File: src/rtl/io_pkg.sv
// Shared types and constants for the CPU IN-instruction controller.
// State encoding, opcodes and default debounce length.
package io_pkg;

    typedef enum logic [2:0] {
        OCIOSO           = 3'd0,
        ESPERA_SOLTA     = 3'd1,
        ESPERA_PRESSIONA = 3'd2,
        ENTREGA          = 3'd3,
        FIM              = 3'd4
    } estado_t;

    localparam logic [5:0] OPCODE_IN  = 6'b011101;
    localparam logic [5:0] OPCODE_OUT = 6'b011110;

    localparam logic [15:0] DEBOUNCE_PADRAO = 16'd50000;
    localparam int          LARGURA_PADRAO  = 16;

endpackage

File: src/rtl/entrada_io_controlador_if.sv
// Board-pin and CPU-side signals of the IN controller.
// master is the controller, slave is the board/CPU side.
interface entrada_io_controlador_if;

    logic        botao_raw;
    logic [3:0]  chaves;
    logic        pedido_in;
    logic [31:0] dados_lidos;
    logic        dado_valido;
    logic        pausa;
    logic        ledin;

    modport master (
        input  botao_raw,
        input  chaves,
        input  pedido_in,
        output dados_lidos,
        output dado_valido,
        output pausa,
        output ledin
    );

    modport slave (
        output botao_raw,
        output chaves,
        output pedido_in,
        input  dados_lidos,
        input  dado_valido,
        input  pausa,
        input  ledin
    );

endinterface

File: src/rtl/entrada_io_controlador_debounce_botao.sv
// Button synchroniser, debouncer and press-edge detector.
// estavel only changes after DEBOUNCE_CICLOS consecutive differing samples.
module debounce_botao
    import io_pkg::*;
#(
    parameter logic [15:0] DEBOUNCE_CICLOS = DEBOUNCE_PADRAO,
    parameter int          LARGURA_CONT    = LARGURA_PADRAO
) (
    input  logic clock,
    input  logic reset,
    input  logic botao_raw,
    output logic estavel,
    output logic pressionado
);

    localparam logic [LARGURA_CONT-1:0] LIMITE =
        LARGURA_CONT'(DEBOUNCE_CICLOS - 16'd1);

    logic                    sinc_1;
    logic                    sinc_2;
    logic                    estavel_q;
    logic [LARGURA_CONT-1:0] cont;

    always_ff @(posedge clock or posedge reset) begin
        if (reset) begin
            sinc_1 <= 1'b0;
            sinc_2 <= 1'b0;
        end else begin
            sinc_1 <= botao_raw;
            sinc_2 <= sinc_1;
        end
    end

    // Counter only runs while the input disagrees; it clears at LIMITE
    // when the level flips, so it can never pass LIMITE.
    always_ff @(posedge clock or posedge reset) begin
        if (reset) begin
            cont    <= '0;
            estavel <= 1'b0;
        end else if (sinc_2 != estavel) begin
            if (cont == LIMITE) begin
                cont    <= '0;
                estavel <= ~estavel;
            end else begin
                cont <= cont + 1'b1;
            end
        end else begin
            cont <= '0;
        end
    end

    always_ff @(posedge clock or posedge reset) begin
        if (reset) begin
            estavel_q <= 1'b0;
        end else begin
            estavel_q <= estavel;
        end
    end

    assign pressionado = estavel & ~estavel_q;

endmodule

File: src/rtl/entrada_io_controlador.sv
// Producer side of the CPU IN instruction: stalls the CPU until a
// debounced button press captures the switches.
module entrada_io_controlador
    import io_pkg::*;
#(
    parameter logic [15:0] DEBOUNCE_CICLOS = DEBOUNCE_PADRAO,
    parameter int          LARGURA_CONT    = LARGURA_PADRAO
) (
    input logic                    clock,
    input logic                    reset,
    entrada_io_controlador_if.master io
);

    estado_t     estado;
    estado_t     prox;
    logic [3:0]  chaves_1;
    logic [3:0]  chaves_2;
    logic        estavel;
    logic        pressionado;
    logic        captura;
    logic [31:0] dados_q;

    debounce_botao #(
        .DEBOUNCE_CICLOS (DEBOUNCE_CICLOS),
        .LARGURA_CONT    (LARGURA_CONT)
    ) u_debounce (
        .clock       (clock),
        .reset       (reset),
        .botao_raw   (io.botao_raw),
        .estavel     (estavel),
        .pressionado (pressionado)
    );

    always_ff @(posedge clock or posedge reset) begin
        if (reset) begin
            chaves_1 <= '0;
            chaves_2 <= '0;
        end else begin
            chaves_1 <= io.chaves;
            chaves_2 <= chaves_1;
        end
    end

    always_ff @(posedge clock or posedge reset) begin
        if (reset) begin
            estado <= OCIOSO;
        end else begin
            estado <= prox;
        end
    end

    // Dropping pedido_in while waiting aborts ahead of any press.
    always_comb begin
        prox           = estado;
        captura        = 1'b0;
        io.pausa       = 1'b0;
        io.ledin       = 1'b0;
        io.dado_valido = 1'b0;
        unique case (estado)
            OCIOSO: begin
                if (io.pedido_in) prox = ESPERA_SOLTA;
            end
            ESPERA_SOLTA: begin
                io.pausa = 1'b1;
                io.ledin = 1'b1;
                if (!io.pedido_in)  prox = OCIOSO;
                else if (!estavel)  prox = ESPERA_PRESSIONA;
            end
            ESPERA_PRESSIONA: begin
                io.pausa = 1'b1;
                io.ledin = 1'b1;
                if (!io.pedido_in) begin
                    prox = OCIOSO;
                end else if (pressionado) begin
                    captura = 1'b1;
                    prox    = ENTREGA;
                end
            end
            ENTREGA: begin
                io.pausa       = 1'b1;
                io.dado_valido = 1'b1;
                prox           = FIM;
            end
            FIM: begin
                if (!io.pedido_in) prox = OCIOSO;
            end
            default: prox = OCIOSO;
        endcase
    end

    always_ff @(posedge clock or posedge reset) begin
        if (reset) begin
            dados_q <= '0;
        end else if (captura) begin
            dados_q <= {28'd0, chaves_2};
        end
    end

    assign io.dados_lidos = dados_q;

endmodule
File: src/flat_wrapper.sv
// flat-port wrapper written by rule: the top's interface ports become plain ports
module entrada_io_controlador_flat import io_pkg::*;
#(
    parameter logic [15:0] DEBOUNCE_CICLOS = DEBOUNCE_PADRAO,
    parameter int          LARGURA_CONT    = LARGURA_PADRAO
)
  (clock, reset, io_botao_raw, io_chaves, io_pedido_in, io_dados_lidos, io_dado_valido, io_pausa, io_ledin);
  entrada_io_controlador_if io_i ();
  input logic clock;
  input logic reset;
  input wire logic [$bits(io_i.botao_raw)-1:0] io_botao_raw;
  input wire logic [$bits(io_i.chaves)-1:0] io_chaves;
  input wire logic [$bits(io_i.pedido_in)-1:0] io_pedido_in;
  output wire logic [$bits(io_i.dados_lidos)-1:0] io_dados_lidos;
  output wire logic [$bits(io_i.dado_valido)-1:0] io_dado_valido;
  output wire logic [$bits(io_i.pausa)-1:0] io_pausa;
  output wire logic [$bits(io_i.ledin)-1:0] io_ledin;
  assign io_i.botao_raw = io_botao_raw;
  assign io_i.chaves = io_chaves;
  assign io_i.pedido_in = io_pedido_in;
  assign io_dados_lidos = io_i.dados_lidos;
  assign io_dado_valido = io_i.dado_valido;
  assign io_pausa = io_i.pausa;
  assign io_ledin = io_i.ledin;
  entrada_io_controlador #(.DEBOUNCE_CICLOS(DEBOUNCE_CICLOS), .LARGURA_CONT(LARGURA_CONT)) u_core (.clock(clock), .reset(reset), .io(io_i));
endmodule
File: config.mk
export PLATFORM = ihp-sg13g2
export DESIGN_NAME = entrada_io_controlador_flat
export DESIGN_NICKNAME = d
export VERILOG_FILES = /design/src/rtl/io_pkg.sv /design/src/rtl/entrada_io_controlador_if.sv /design/src/rtl/entrada_io_controlador_debounce_botao.sv /design/src/rtl/entrada_io_controlador.sv /design/src/flat_wrapper.sv
export SDC_FILE = /design/constraint.sdc
export NUM_CORES = 1
export LEC_CHECK = 0
export CAP_MARGIN = 10
export CORE_MARGIN = 20
export CORE_UTILIZATION = 35
export CTS_CLUSTER_SIZE = 5
export DETAILED_ROUTE_END_ITERATION = 8
export DONT_BUFFER_PORTS = 1
export PLACE_DENSITY = 0.62
export SYNTH_ARGS = -nofsm -noshare
export SYNTH_HDL_FRONTEND = slang
export SYNTH_HIERARCHICAL = 1
export SYNTH_SLANG_ARGS = --single-unit
File: constraint.sdc
create_clock -name clock -period 1.2 [get_ports clock]
set_input_delay 0.18 -clock clock [delete_from_list [all_inputs] [get_ports clock]]
set_output_delay 0.18 -clock clock [all_outputs]
set_load 0.03 [all_outputs]
==> metrics, run 1 <==
simple-gate area share of the yosys netlist 0.180; fillcell total about 490; FF+latch count, synth 35; power density cells 757 nW/um^2; Final Hold Viols 0; worst flop-to-flop path endpoint u_core/u_debounce/cont[10]; post-synthesis xor/xnor area fraction 0.0808; Worst Tran Pin Value roughly 0.29 ns; GRT Total Usage 0.0395; Die Width 131 um; Min-Delay Path Class in -> reg; max-fanout violation count 0; Pins Over Slew Limit 0; PostCTS Resize Cnt 0; CP bufs+invs 2; Slew headroom 0.884; highest metal used Metal4; status completed; Reg-to-Reg Start u_core/u_debounce/cont[0]; Yosys top cell area share 0.596; Setup Fix Bufs, Post-CTS 0; Crit path largest cell delay 0.23 ns; CP arrival between 1 and 1.5 ns; row count 23; Worst Hold Margin 0.0669 ns; Final setup viols 0; commonest cells in the netlist 35 x dfrbpq_1, 29 x buf_1, 22 x nor2_1; Crit Path Max Fanout 8; sequential-to-total area share from yosys stat 0.596; vias in the first global route approximately 1100; Slowest-stage cell, CP dfrbpq_1; total gr overflow 0; reg2reg path depth 6; Leak 0.301 uW; worst vdd ir roughly 0.0058 V; fin crit period 1.09 ns; synthesized instance count between 150 and 200; Clock transition at path regs ~0.040 ns; Final nets roughly 190; R2R Setup Slk 0.11 ns; CTS tree built; Routed Metal3 length 1900 um; well tap count 0; Metal2 Wirelength between 2000 and 3000 um; Hold EP u_core/estado[2]; Root Buffer buf_4; layout cell share with drive strength beyond 1 0.0765; crit-path most repeated cell buf_1; cell taking the most area after synthesis dfrbpq_1; post-DR wirelength/cell about 24 um; IO Port Bufs 0; Die Y roughly 130 um; initial antenna violation count 0; main area contributors after synthesis dfrbpq_1 60%, buf_1 7.3%, xnor2_1 7.1%, nor2_1 5.6%, mux2_1 3.2%; vias per cell between 5 and 6; Final ANT Viol Nets 0; critical path class reg -> reg; post-synthesis mux area share 0.0315; I/O pin cnt 43; cts bufs inserted 9; GP Congestion about 0.55; Post-Syn Area about 2900 um^2; drt total wl 4470 um; Finished Core Util 0.403; setup TNS 0 ns; drt drc 0; Multi-input gate area a little under 900 um^2; Clock Latency Late Sink approximately 0.23 ns; Avg Cell Area, Syn between 15 and 20 um^2; hold depth 2; critical-path cell list nand4_1, buf_1, buf_1, nor3_1, xnor2_1, nor2_1; compound-gate portion of the synthesized area 0.0132; Yosys warnings 5; total number of vias a little under 1000; final period utilization 0.910; synth-to-layout area growth 9.91%; htree depth 3; largest family of logic cells by synthesized area simple AND/OR/NAND/NOR gates; largest net degree at the start of global routing 9; Peak Freq 916 MHz; RSZ-0062 raised after global routing no; Max-cap violations 0; Worst Path Required ~1.3 ns; drt first pass iters 4; crit-path leading delay family simple AND/OR/NAND/NOR gates; starting density of the core 0.367; Metal4 routed WL between 20 and 30 um; CTS Buffer Depth 2; # diodes 0; CP Capture Type flip-flop; CTS sink count 35; Startpoint Class flip-flop; DP Wirelength 3380 um; die area 17100 um^2; core area between 7000 and 8000 um^2; FF+latch area 1710 um^2; dominant synthesized flop cell dfrbpq_1; Netlist cell types 25; first-pass GRT wire length a little over 7000 um; Clock Skew between 0.004 and 0.005 ns; count leader, synth dfrbpq_1; Hold Path Origin io_pedido_in; Initial DRC Count between 50 and 60
-- cell families (layout without fill, tap and decap cells) --
group | after synthesis | in the layout
DFF | 35 | 35
and+or+nand+nor | 58 | 58
muxes | 5 | 5
other | 1 | 28
xor gates and xnor gates | 16 | 16
AOI/OAI and AO/OA | 4 | 4
buffers and inverters | 39 | 37
-- timing repair --
action	in CTS	in global routing
endpoints found under the setup margin	0	0
hold endpoints to repair	5	0
hold buffers	5	0
-- worst max-delay path by stage --
stage / startpoint / to / slack [ns] / depth (start not counted)
after CTS: u_core/u_debounce/cont[0] / u_core/u_debounce/cont[10] / 0.11 / 6
after floorplan: u_core/u_debounce/cont[1] / u_core/u_debounce/cont[14] / 0.21 / 4
after detailed placement: u_core/u_debounce/cont[0] / u_core/u_debounce/cont[10] / 0.11 / 6
final: u_core/u_debounce/cont[0] / u_core/u_debounce/cont[10] / 0.11 / 6
after global placement: u_core/u_debounce/cont[0] / u_core/u_debounce/cont[10] / 0.13 / 6
after global routing: u_core/u_debounce/cont[0] / u_core/u_debounce/cont[10] / 0.02 / 6
-- where the power goes --
group | internal, uW | total, uW | switching (uW)
registers | 1620 | 1640 | 27.3
clock network | 287 | 562 | 275
logic | 45.2 | 186 | 140
-- area by class of cell --
| cell class | count | share of cell area |
|---|---|---|
| multi-input combinational | 83 | 0.278 |
| sequential | 35 | 0.542 |
| clock inverter | 5 | 0.00861 |
| inverter | 9 | 0.0172 |
| tie | 28 | 0.0643 |
| clock buffer | 9 | 0.0413 |
| timing repair buffer | 14 | 0.0476 |
-- flip-flops by register name (all words and copies together) (netlist names) --
| name | flops |
|---|---|
| u_core/u_debounce/cont | 16 |
| u_core/chaves_1 | 4 |
| u_core/chaves_2 | 4 |
| u_core/io.dados_lidos | 4 |
| u_core/estado | 3 |
| u_core/u_debounce/estavel | 1 |
| u_core/u_debounce/estavel_q | 1 |
| u_core/u_debounce/sinc_1 | 1 |
| u_core/u_debounce/sinc_2 | 1 |
-- placed cells by master, fill, tap and decap left out, drive strengths merged, types with 2 or more instances in the layout --
| cell | n |
|---|---|
| nor4 | 5 |
| nand2 | 5 |
| or4 | 2 |
| xor2 | 2 |
| or2 | 2 |
| nand3 | 4 |
| mux2 | 5 |
| nand2b | 5 |
| dfrbpq | 35 |
| nor2 | 22 |
| buf | 18 |
| o21ai | 2 |
| dlygate4sd3 | 5 |
| nor3 | 5 |
| tielo | 28 |
| inv | 14 |
| nand4 | 4 |
| xnor2 | 14 |
| nor2b | 3 |
-- through the flow --
| step | setup slack [ns] | area, um^2 | cells | power (uW) |
|---|---|---|---|---|
| finish | 0.108 | 3160 | 183 | 2390 |
| global route | 0.0152 | 3160 | 183 | 2470 |
| CTS | 0.109 | 3160 | 183 | 2400 |
| global placement | 0.131 | 2920 | 164 | 1830 |
| detailed placement | 0.110 | 2920 | 164 | 1830 |
| floorplan | 0.212 | 3070 | 185 | 1820 |
-- per-layer routing --
| metal | track usage | up-vias |
|---|---|---|
| Metal1 | - | 532 |
| Metal2 | 0.105 | 423 |
| Metal3 | 0.0587 | 11 |
| Metal4 | 0 | 0 |
| Metal5 | 0 | - |
Note: power is estimated with default switching activity, not from simulation.
==> run 2: changes to the inputs <==
Settings changed: CORE_ASPECT_RATIO from default to 0.75.
==> run 2 against run 1 <==
  * Core utilization up 0.13 points
  * Non-clock buffer count up 3
  * First-iteration DRC count unchanged
  * Total power down 0.63%
  * Wire length down 8.5%
  * Flip-flop and latch count unchanged
  * Combinational power about the same
  * Clock skew up 0.00052 ns
  * Setup slack worse by 0.0058 ns
  * Largest cell class unchanged
  * Largest power group unchanged
==> metrics, run 2 (synthesized netlist as in run 1, its figures left out) <==
status completed (unchanged); post-DR wirelength/cell 22.0 um (was 24.4 um); RSZ-0062 raised after global routing no (unchanged); Seq pwr share 0.692 (was 0.687); first-pass GRT wire length 6560 um (was 7060 um); Worst Path Required 1.30 ns (was 1.32 ns); Clock power frac 0.230 (was 0.235); Routed Metal3 length 1710 um (was 1900 um); fillcell total 477 (was 494); area post-placement 2940 um^2 (was 2920 um^2); drt first pass iters 4 (unchanged); Post-Place Worst Slack 0.112 ns (was 0.110 ns); total gr overflow 0 (unchanged); worst setup path end u_core/io.dados_lidos[2] (was u_core/u_debounce/cont[10]); Min-Delay Path Class in -> reg (unchanged); Clock Skew 0.00493 ns (was 0.00441 ns); GP Congestion 0.499 (was 0.553); Logic pwr share 0.078 (about the same); Pins Over Slew Limit 0 (unchanged); Clock transition at path regs 0.04 ns (about the same); commonest non-fill, non-tap cell in the layout dfrbpq_1 (unchanged); fin crit period 1.10 ns (was 1.09 ns); die area 17100 um^2 (about the same); fin cells 186 (was 183); Reg-to-Reg Start u_core/u_debounce/estavel (was u_core/u_debounce/cont[0]); total number of vias 977 (was 966); largest net degree at the start of global routing 9 (unchanged); core area 7870 um^2 (was 7850 um^2); CP Capture Type flip-flop (unchanged); reg2reg path depth 4 (was 6); Reg with most FFs u_core/u_debounce/cont (unchanged); power density cells 747 nW/um^2 (was 757 nW/um^2); Clock Latency Late Sink 0.22 ns (was 0.23 ns); worst vdd ir 0.00484 V (was 0.00583 V); Final setup viols 0 (unchanged); Startpoint Class flip-flop (unchanged); Multi-input gate area 880 um^2 (unchanged); max FFs per register 16 (unchanged); IO Port Bufs 0 (unchanged); drt total wl 4090 um (was 4470 um); setup TNS 0 ns (unchanged); Die Width 145 um (was 131 um); Worst Tran Pin Value 0.330 ns (was 0.291 ns); max-fanout violation count 0 (unchanged); CTS tree built (unchanged); Slew headroom 0.868 (was 0.884); GRT Total Usage 0.0355 (was 0.0395); worst flop-to-flop path endpoint u_core/io.dados_lidos[2] (was u_core/u_debounce/cont[10]); final period utilization 0.915 (was 0.910); row count 20 (was 23); Max-cap violations 0 (unchanged); Slowest-stage cell, CP nor4_2 (was dfrbpq_1); cts bufs inserted 9 (unchanged); Final ANT Viol Nets 0 (unchanged); Leak 0.306 uW (was 0.301 uW); Final Cell Area 3180 um^2 (was 3160 um^2); I/O pin cnt 43 (unchanged); crit path setup slack, layout 0.102 ns (was 0.108 ns); Inst Count DP 167 (was 164); critical path class reg -> reg (unchanged); DP Wirelength 3250 um (was 3380 um); # diodes 0 (unchanged); Initial DRC Count 51 (unchanged); Crit Path Max Fanout 6 (was 8); Final Hold Viols 0 (unchanged); P_sw 426 uW (was 443 uW); CTS sink count 35 (unchanged); critical-path cell list nor2b_1, nand2_2, nor4_2, mux2_1 (was nand4_1, buf_1, buf_1, nor3_1, xnor2_1, nor2_1); Root Buffer buf_4 (unchanged); Crit path largest cell delay 0.27 ns (was 0.23 ns); Metal2 Wirelength 2350 um (was 2540 um); CTS Buffer Depth 2 (unchanged); CP arrival 1.20 ns (was 1.21 ns); starting density of the core 0.365 (was 0.367); Metal4 routed WL 31 um (was 29 um); Setup Fix Bufs, Post-CTS 0 (unchanged); Sw Ratio 0.179 (was 0.185); htree depth 3 (unchanged); R2R Setup Slk 0.10 ns (was 0.11 ns); vias in the first global route 1079 (was 1068); FF+latch area 1710 um^2 (unchanged); drt drc 0 (unchanged); initial antenna violation count 0 (unchanged); well tap count 0 (unchanged); P_int 1950 uW (about the same); synth-to-layout area growth 10.7% (was 9.91%); commonest non-fill, non-tap cells in the layout 35 x dfrbpq_1, 28 x tielo, 22 x nor2_1 (unchanged); Critical Path Start u_core/u_debounce/estavel (was u_core/u_debounce/cont[0]); Final nets 191 (was 188); vias per cell 5.25 (was 5.28); hold depth 2 (unchanged); Die Y 119 um (was 131 um); Peak Freq 911 MHz (was 916 MHz); layout cell share with drive strength beyond 1 0.0753 (was 0.0765)
run 2: worst max-delay path, delay by kind of cell (launching register included):
| kind | cells | cell delay, ns |
|---|---|---|
| simple gates | 3 | 0.52 |
| flops | 1 | 0.24 |
| mux | 1 | 0.23 |
run 2: repair_timing:
action                                  4_1_cts  5_1_grt
hold endpoints to repair                      5        0
endpoints found under the setup margin        0        2
resized for setup                             0        1
hold buffers                                  5        0
run 2: final cells by class:
type / count / area share
clock buffers: 9 / 0.0410
multi-input cells: 83 / 0.277
repair buffers: 17 / 0.0542
flip-flops and latches: 35 / 0.539
tie cells: 28 / 0.0639
clock inverters: 5 / 0.00855
inverters: 9 / 0.0171
run 2: worst min-delay path by stage:
stage                             startpoint                 end
after CTS                       io_pedido_in    u_core/estado[2]
after detailed placement  u_core/chaves_1[0]  u_core/chaves_2[0]
after floorplan           u_core/chaves_1[0]  u_core/chaves_2[0]
final                           io_pedido_in    u_core/estado[2]
after global placement    u_core/chaves_1[2]  u_core/chaves_2[2]
after global routing            io_pedido_in    u_core/estado[2]
run 2: power groups by stage:
stage	Sequential [uW]	Clock, uW	Combinational (uW)
2_1_floorplan	1650	0	167
3_3_place_gp	1660	0	173
3_5_place_dp	1660	0	175
4_1_cts	1640	571	185
5_1_grt	1650	621	205
6_report	1650	546	186
run 2: metrics by stage:
stage	util	hold WS (ns)	power (uW)
2_1_floorplan	-	0.184	1820
3_3_place_gp	0.373	0.184	1830
3_5_place_dp	0.374	0.185	1840
4_1_cts	0.404	0.0700	2400
5_1_grt	0.404	0.0630	2470
6_report	0.404	0.0799	2380
run 2: metal layers:
metal,vias to the layer above,share of wire,GRT usage
Metal4,0,0.0076,0
Metal2,430,0.57,0.0927
Metal1,540,-,-
Metal5,-,0,0
Metal3,7,0.42,0.0546
==> run 3: changes to the inputs <==
Settings changed: RECOVER_POWER from default to 50.
==> run 3 against run 2 <==
  * Clock skew about the same
  * Clock power about the same
  * Combinational power about the same
  * Fmax unchanged
  * Die area unchanged
  * Sequential power about the same
  * Largest power group unchanged
==> metrics, run 3 (synthesized netlist as in run 1, its figures left out) <==
Min-Delay Path Class in -> reg (unchanged); max FFs per register 16 (unchanged); drt total wl 4090 um (unchanged); reg2reg path depth 4 (unchanged); layout cell share with drive strength beyond 1 0.0699 (was 0.0753); post-DR wirelength/cell 22.0 um (unchanged); GRT Total Usage 0.0355 (unchanged); drt first pass iters 4 (unchanged); Hold EP u_core/estado[2] (unchanged); CTS sink count 35 (unchanged); Final setup viols 0 (unchanged); critical-path cell list nor2b_1, nand2_2, nor4_2, mux2_1 (unchanged); Setup Fix Bufs, Post-CTS 0 (unchanged); Pins Over Slew Limit 0 (unchanged); htree depth 3 (unchanged); Final nets 191 (unchanged); Die Width 145 um (unchanged); first-pass GRT wire length 6560 um (unchanged); Worst Hold Margin 0.0799 ns (about the same); Reg with most FFs u_core/u_debounce/cont (unchanged); Root Buffer buf_4 (unchanged); die area 17100 um^2 (unchanged); worst flop-to-flop path endpoint u_core/io.dados_lidos[2] (unchanged); Final ANT Viol Nets 0 (unchanged); total number of vias 977 (unchanged); hold depth 2 (unchanged); Worst Path Required 1.30 ns (about the same); Final Hold Viols 0 (unchanged); Initial DRC Count 51 (unchanged); fin crit period 1.10 ns (unchanged); R2R Setup Slk 0.10 ns (about the same); total gr overflow 0 (unchanged); CP arrival 1.20 ns (about the same); drt drc 0 (unchanged); max-fanout violation count 0 (unchanged); # diodes 0 (unchanged); worst vdd ir 0.00484 V (about the same); Max-cap violations 0 (unchanged); largest net degree at the start of global routing 9 (unchanged); FF+latch area 1710 um^2 (unchanged); DP Wirelength 3250 um (unchanged); core area 7870 um^2 (unchanged); Crit Path Max Fanout 6 (unchanged); well tap count 0 (unchanged); Reg-to-Reg Start u_core/u_debounce/estavel (unchanged); Peak Freq 911 MHz (unchanged); Leak 0.306 uW (about the same); CTS tree built (unchanged); IO Port Bufs 0 (unchanged); vias in the first global route 1079 (unchanged); row count 20 (unchanged); CP Capture Type flip-flop (unchanged); status completed (unchanged); fillcell total 478 (was 477); Clock transition at path regs 0.04 ns (about the same); Die Y 119 um (unchanged); Worst Tran Pin Value 0.330 ns (unchanged); starting density of the core 0.365 (unchanged); Crit path largest cell delay 0.27 ns (about the same); Startpoint Class flip-flop (unchanged); Slew headroom 0.868 (unchanged); final period utilization 0.915 (unchanged); synth-to-layout area growth 10.6% (was 10.7%); CTS Buffer Depth 2 (unchanged); vias per cell 5.25 (unchanged); Clock Skew 0.00493 ns (about the same); commonest non-fill, non-tap cell in the layout dfrbpq_1 (unchanged); GP Congestion 0.499 (unchanged); initial antenna violation count 0 (unchanged); cts bufs inserted 9 (unchanged); Clock Latency Late Sink 0.22 ns (about the same); power density cells 747 nW/um^2 (about the same); commonest non-fill, non-tap cells in the layout 35 x dfrbpq_1, 28 x tielo, 22 x nor2_1 (unchanged); Hold Path Origin io_pedido_in (unchanged); Slowest-stage cell, CP nor4_2 (unchanged); critical path class reg -> reg (unchanged); RSZ-0062 raised after global routing no (unchanged); setup TNS 0 ns (unchanged); I/O pin cnt 43 (unchanged); Multi-input gate area 880 um^2 (unchanged)
[run 3: cell types whose count changed in the layout (fill, tap and decap cells not counted)]
cell	previous run	this run
buf_1	10	11
buf_2	2	1
[run 3: repair_timing]
item | in CTS | in global routing
gates resized for setup | 0 | 1
hold buffers | 5 | 0
hold endpoints to repair | 5 | 0
endpoints found under the setup margin | 0 | 2
[run 3: how the worst max path moves through the flow]
stage / startpoint / end / cells past startpoint
after floorplan: u_core/u_debounce/cont[1] / u_core/u_debounce/cont[14] / 4
after global placement: u_core/u_debounce/cont[0] / u_core/u_debounce/cont[6] / 4
after detailed placement: u_core/u_debounce/estavel / u_core/io.dados_lidos[2] / 4
after CTS: u_core/u_debounce/estavel / u_core/io.dados_lidos[2] / 4
after global routing: u_core/u_debounce/cont[0] / u_core/u_debounce/cont[4] / 4
final: u_core/u_debounce/estavel / u_core/io.dados_lidos[2] / 4
[run 3: worst max-delay path: cells and delay by family, from the launching register on]
family,cells,cell delay (ns)
simple gates,3,0.52
mux,1,0.23
flops,1,0.24
[run 3: where the power goes]
part / switching [uW] / internal (uW)
clock: 259 / 287
sequential: 28.0 / 1620
combinational: 139 / 46.3
total: 426 / 1950
[run 3: cell type report]
class / instances / area share
flip-flops and latches: 35 / 0.539
multi-input cells: 83 / 0.277
tie cells: 28 / 0.0639
repair buffers: 17 / 0.0536
clock buffers: 9 / 0.0411
inverters: 9 / 0.0171
clock inverters: 5 / 0.00856
[run 3: stage by stage]
step	power (uW)	instance area, um^2	utilization	setup WS, ns	cells
6_report	2380	3180	0.404	0.102	186
5_1_grt	2470	3180	0.404	0.00840	186
4_1_cts	2400	3180	0.404	0.103	186
3_5_place_dp	1840	2940	0.374	0.112	167
3_3_place_gp	1830	2930	0.373	0.137	166
2_1_floorplan	1820	3070	-	0.212	185
[run 3: routing by layer]
layer,up-vias,routed length [um],track usage
Metal5,-,0,0
Metal3,7,1710,0.0546
Metal1,540,-,-
Metal2,430,2350,0.0927
Metal4,0,31,0
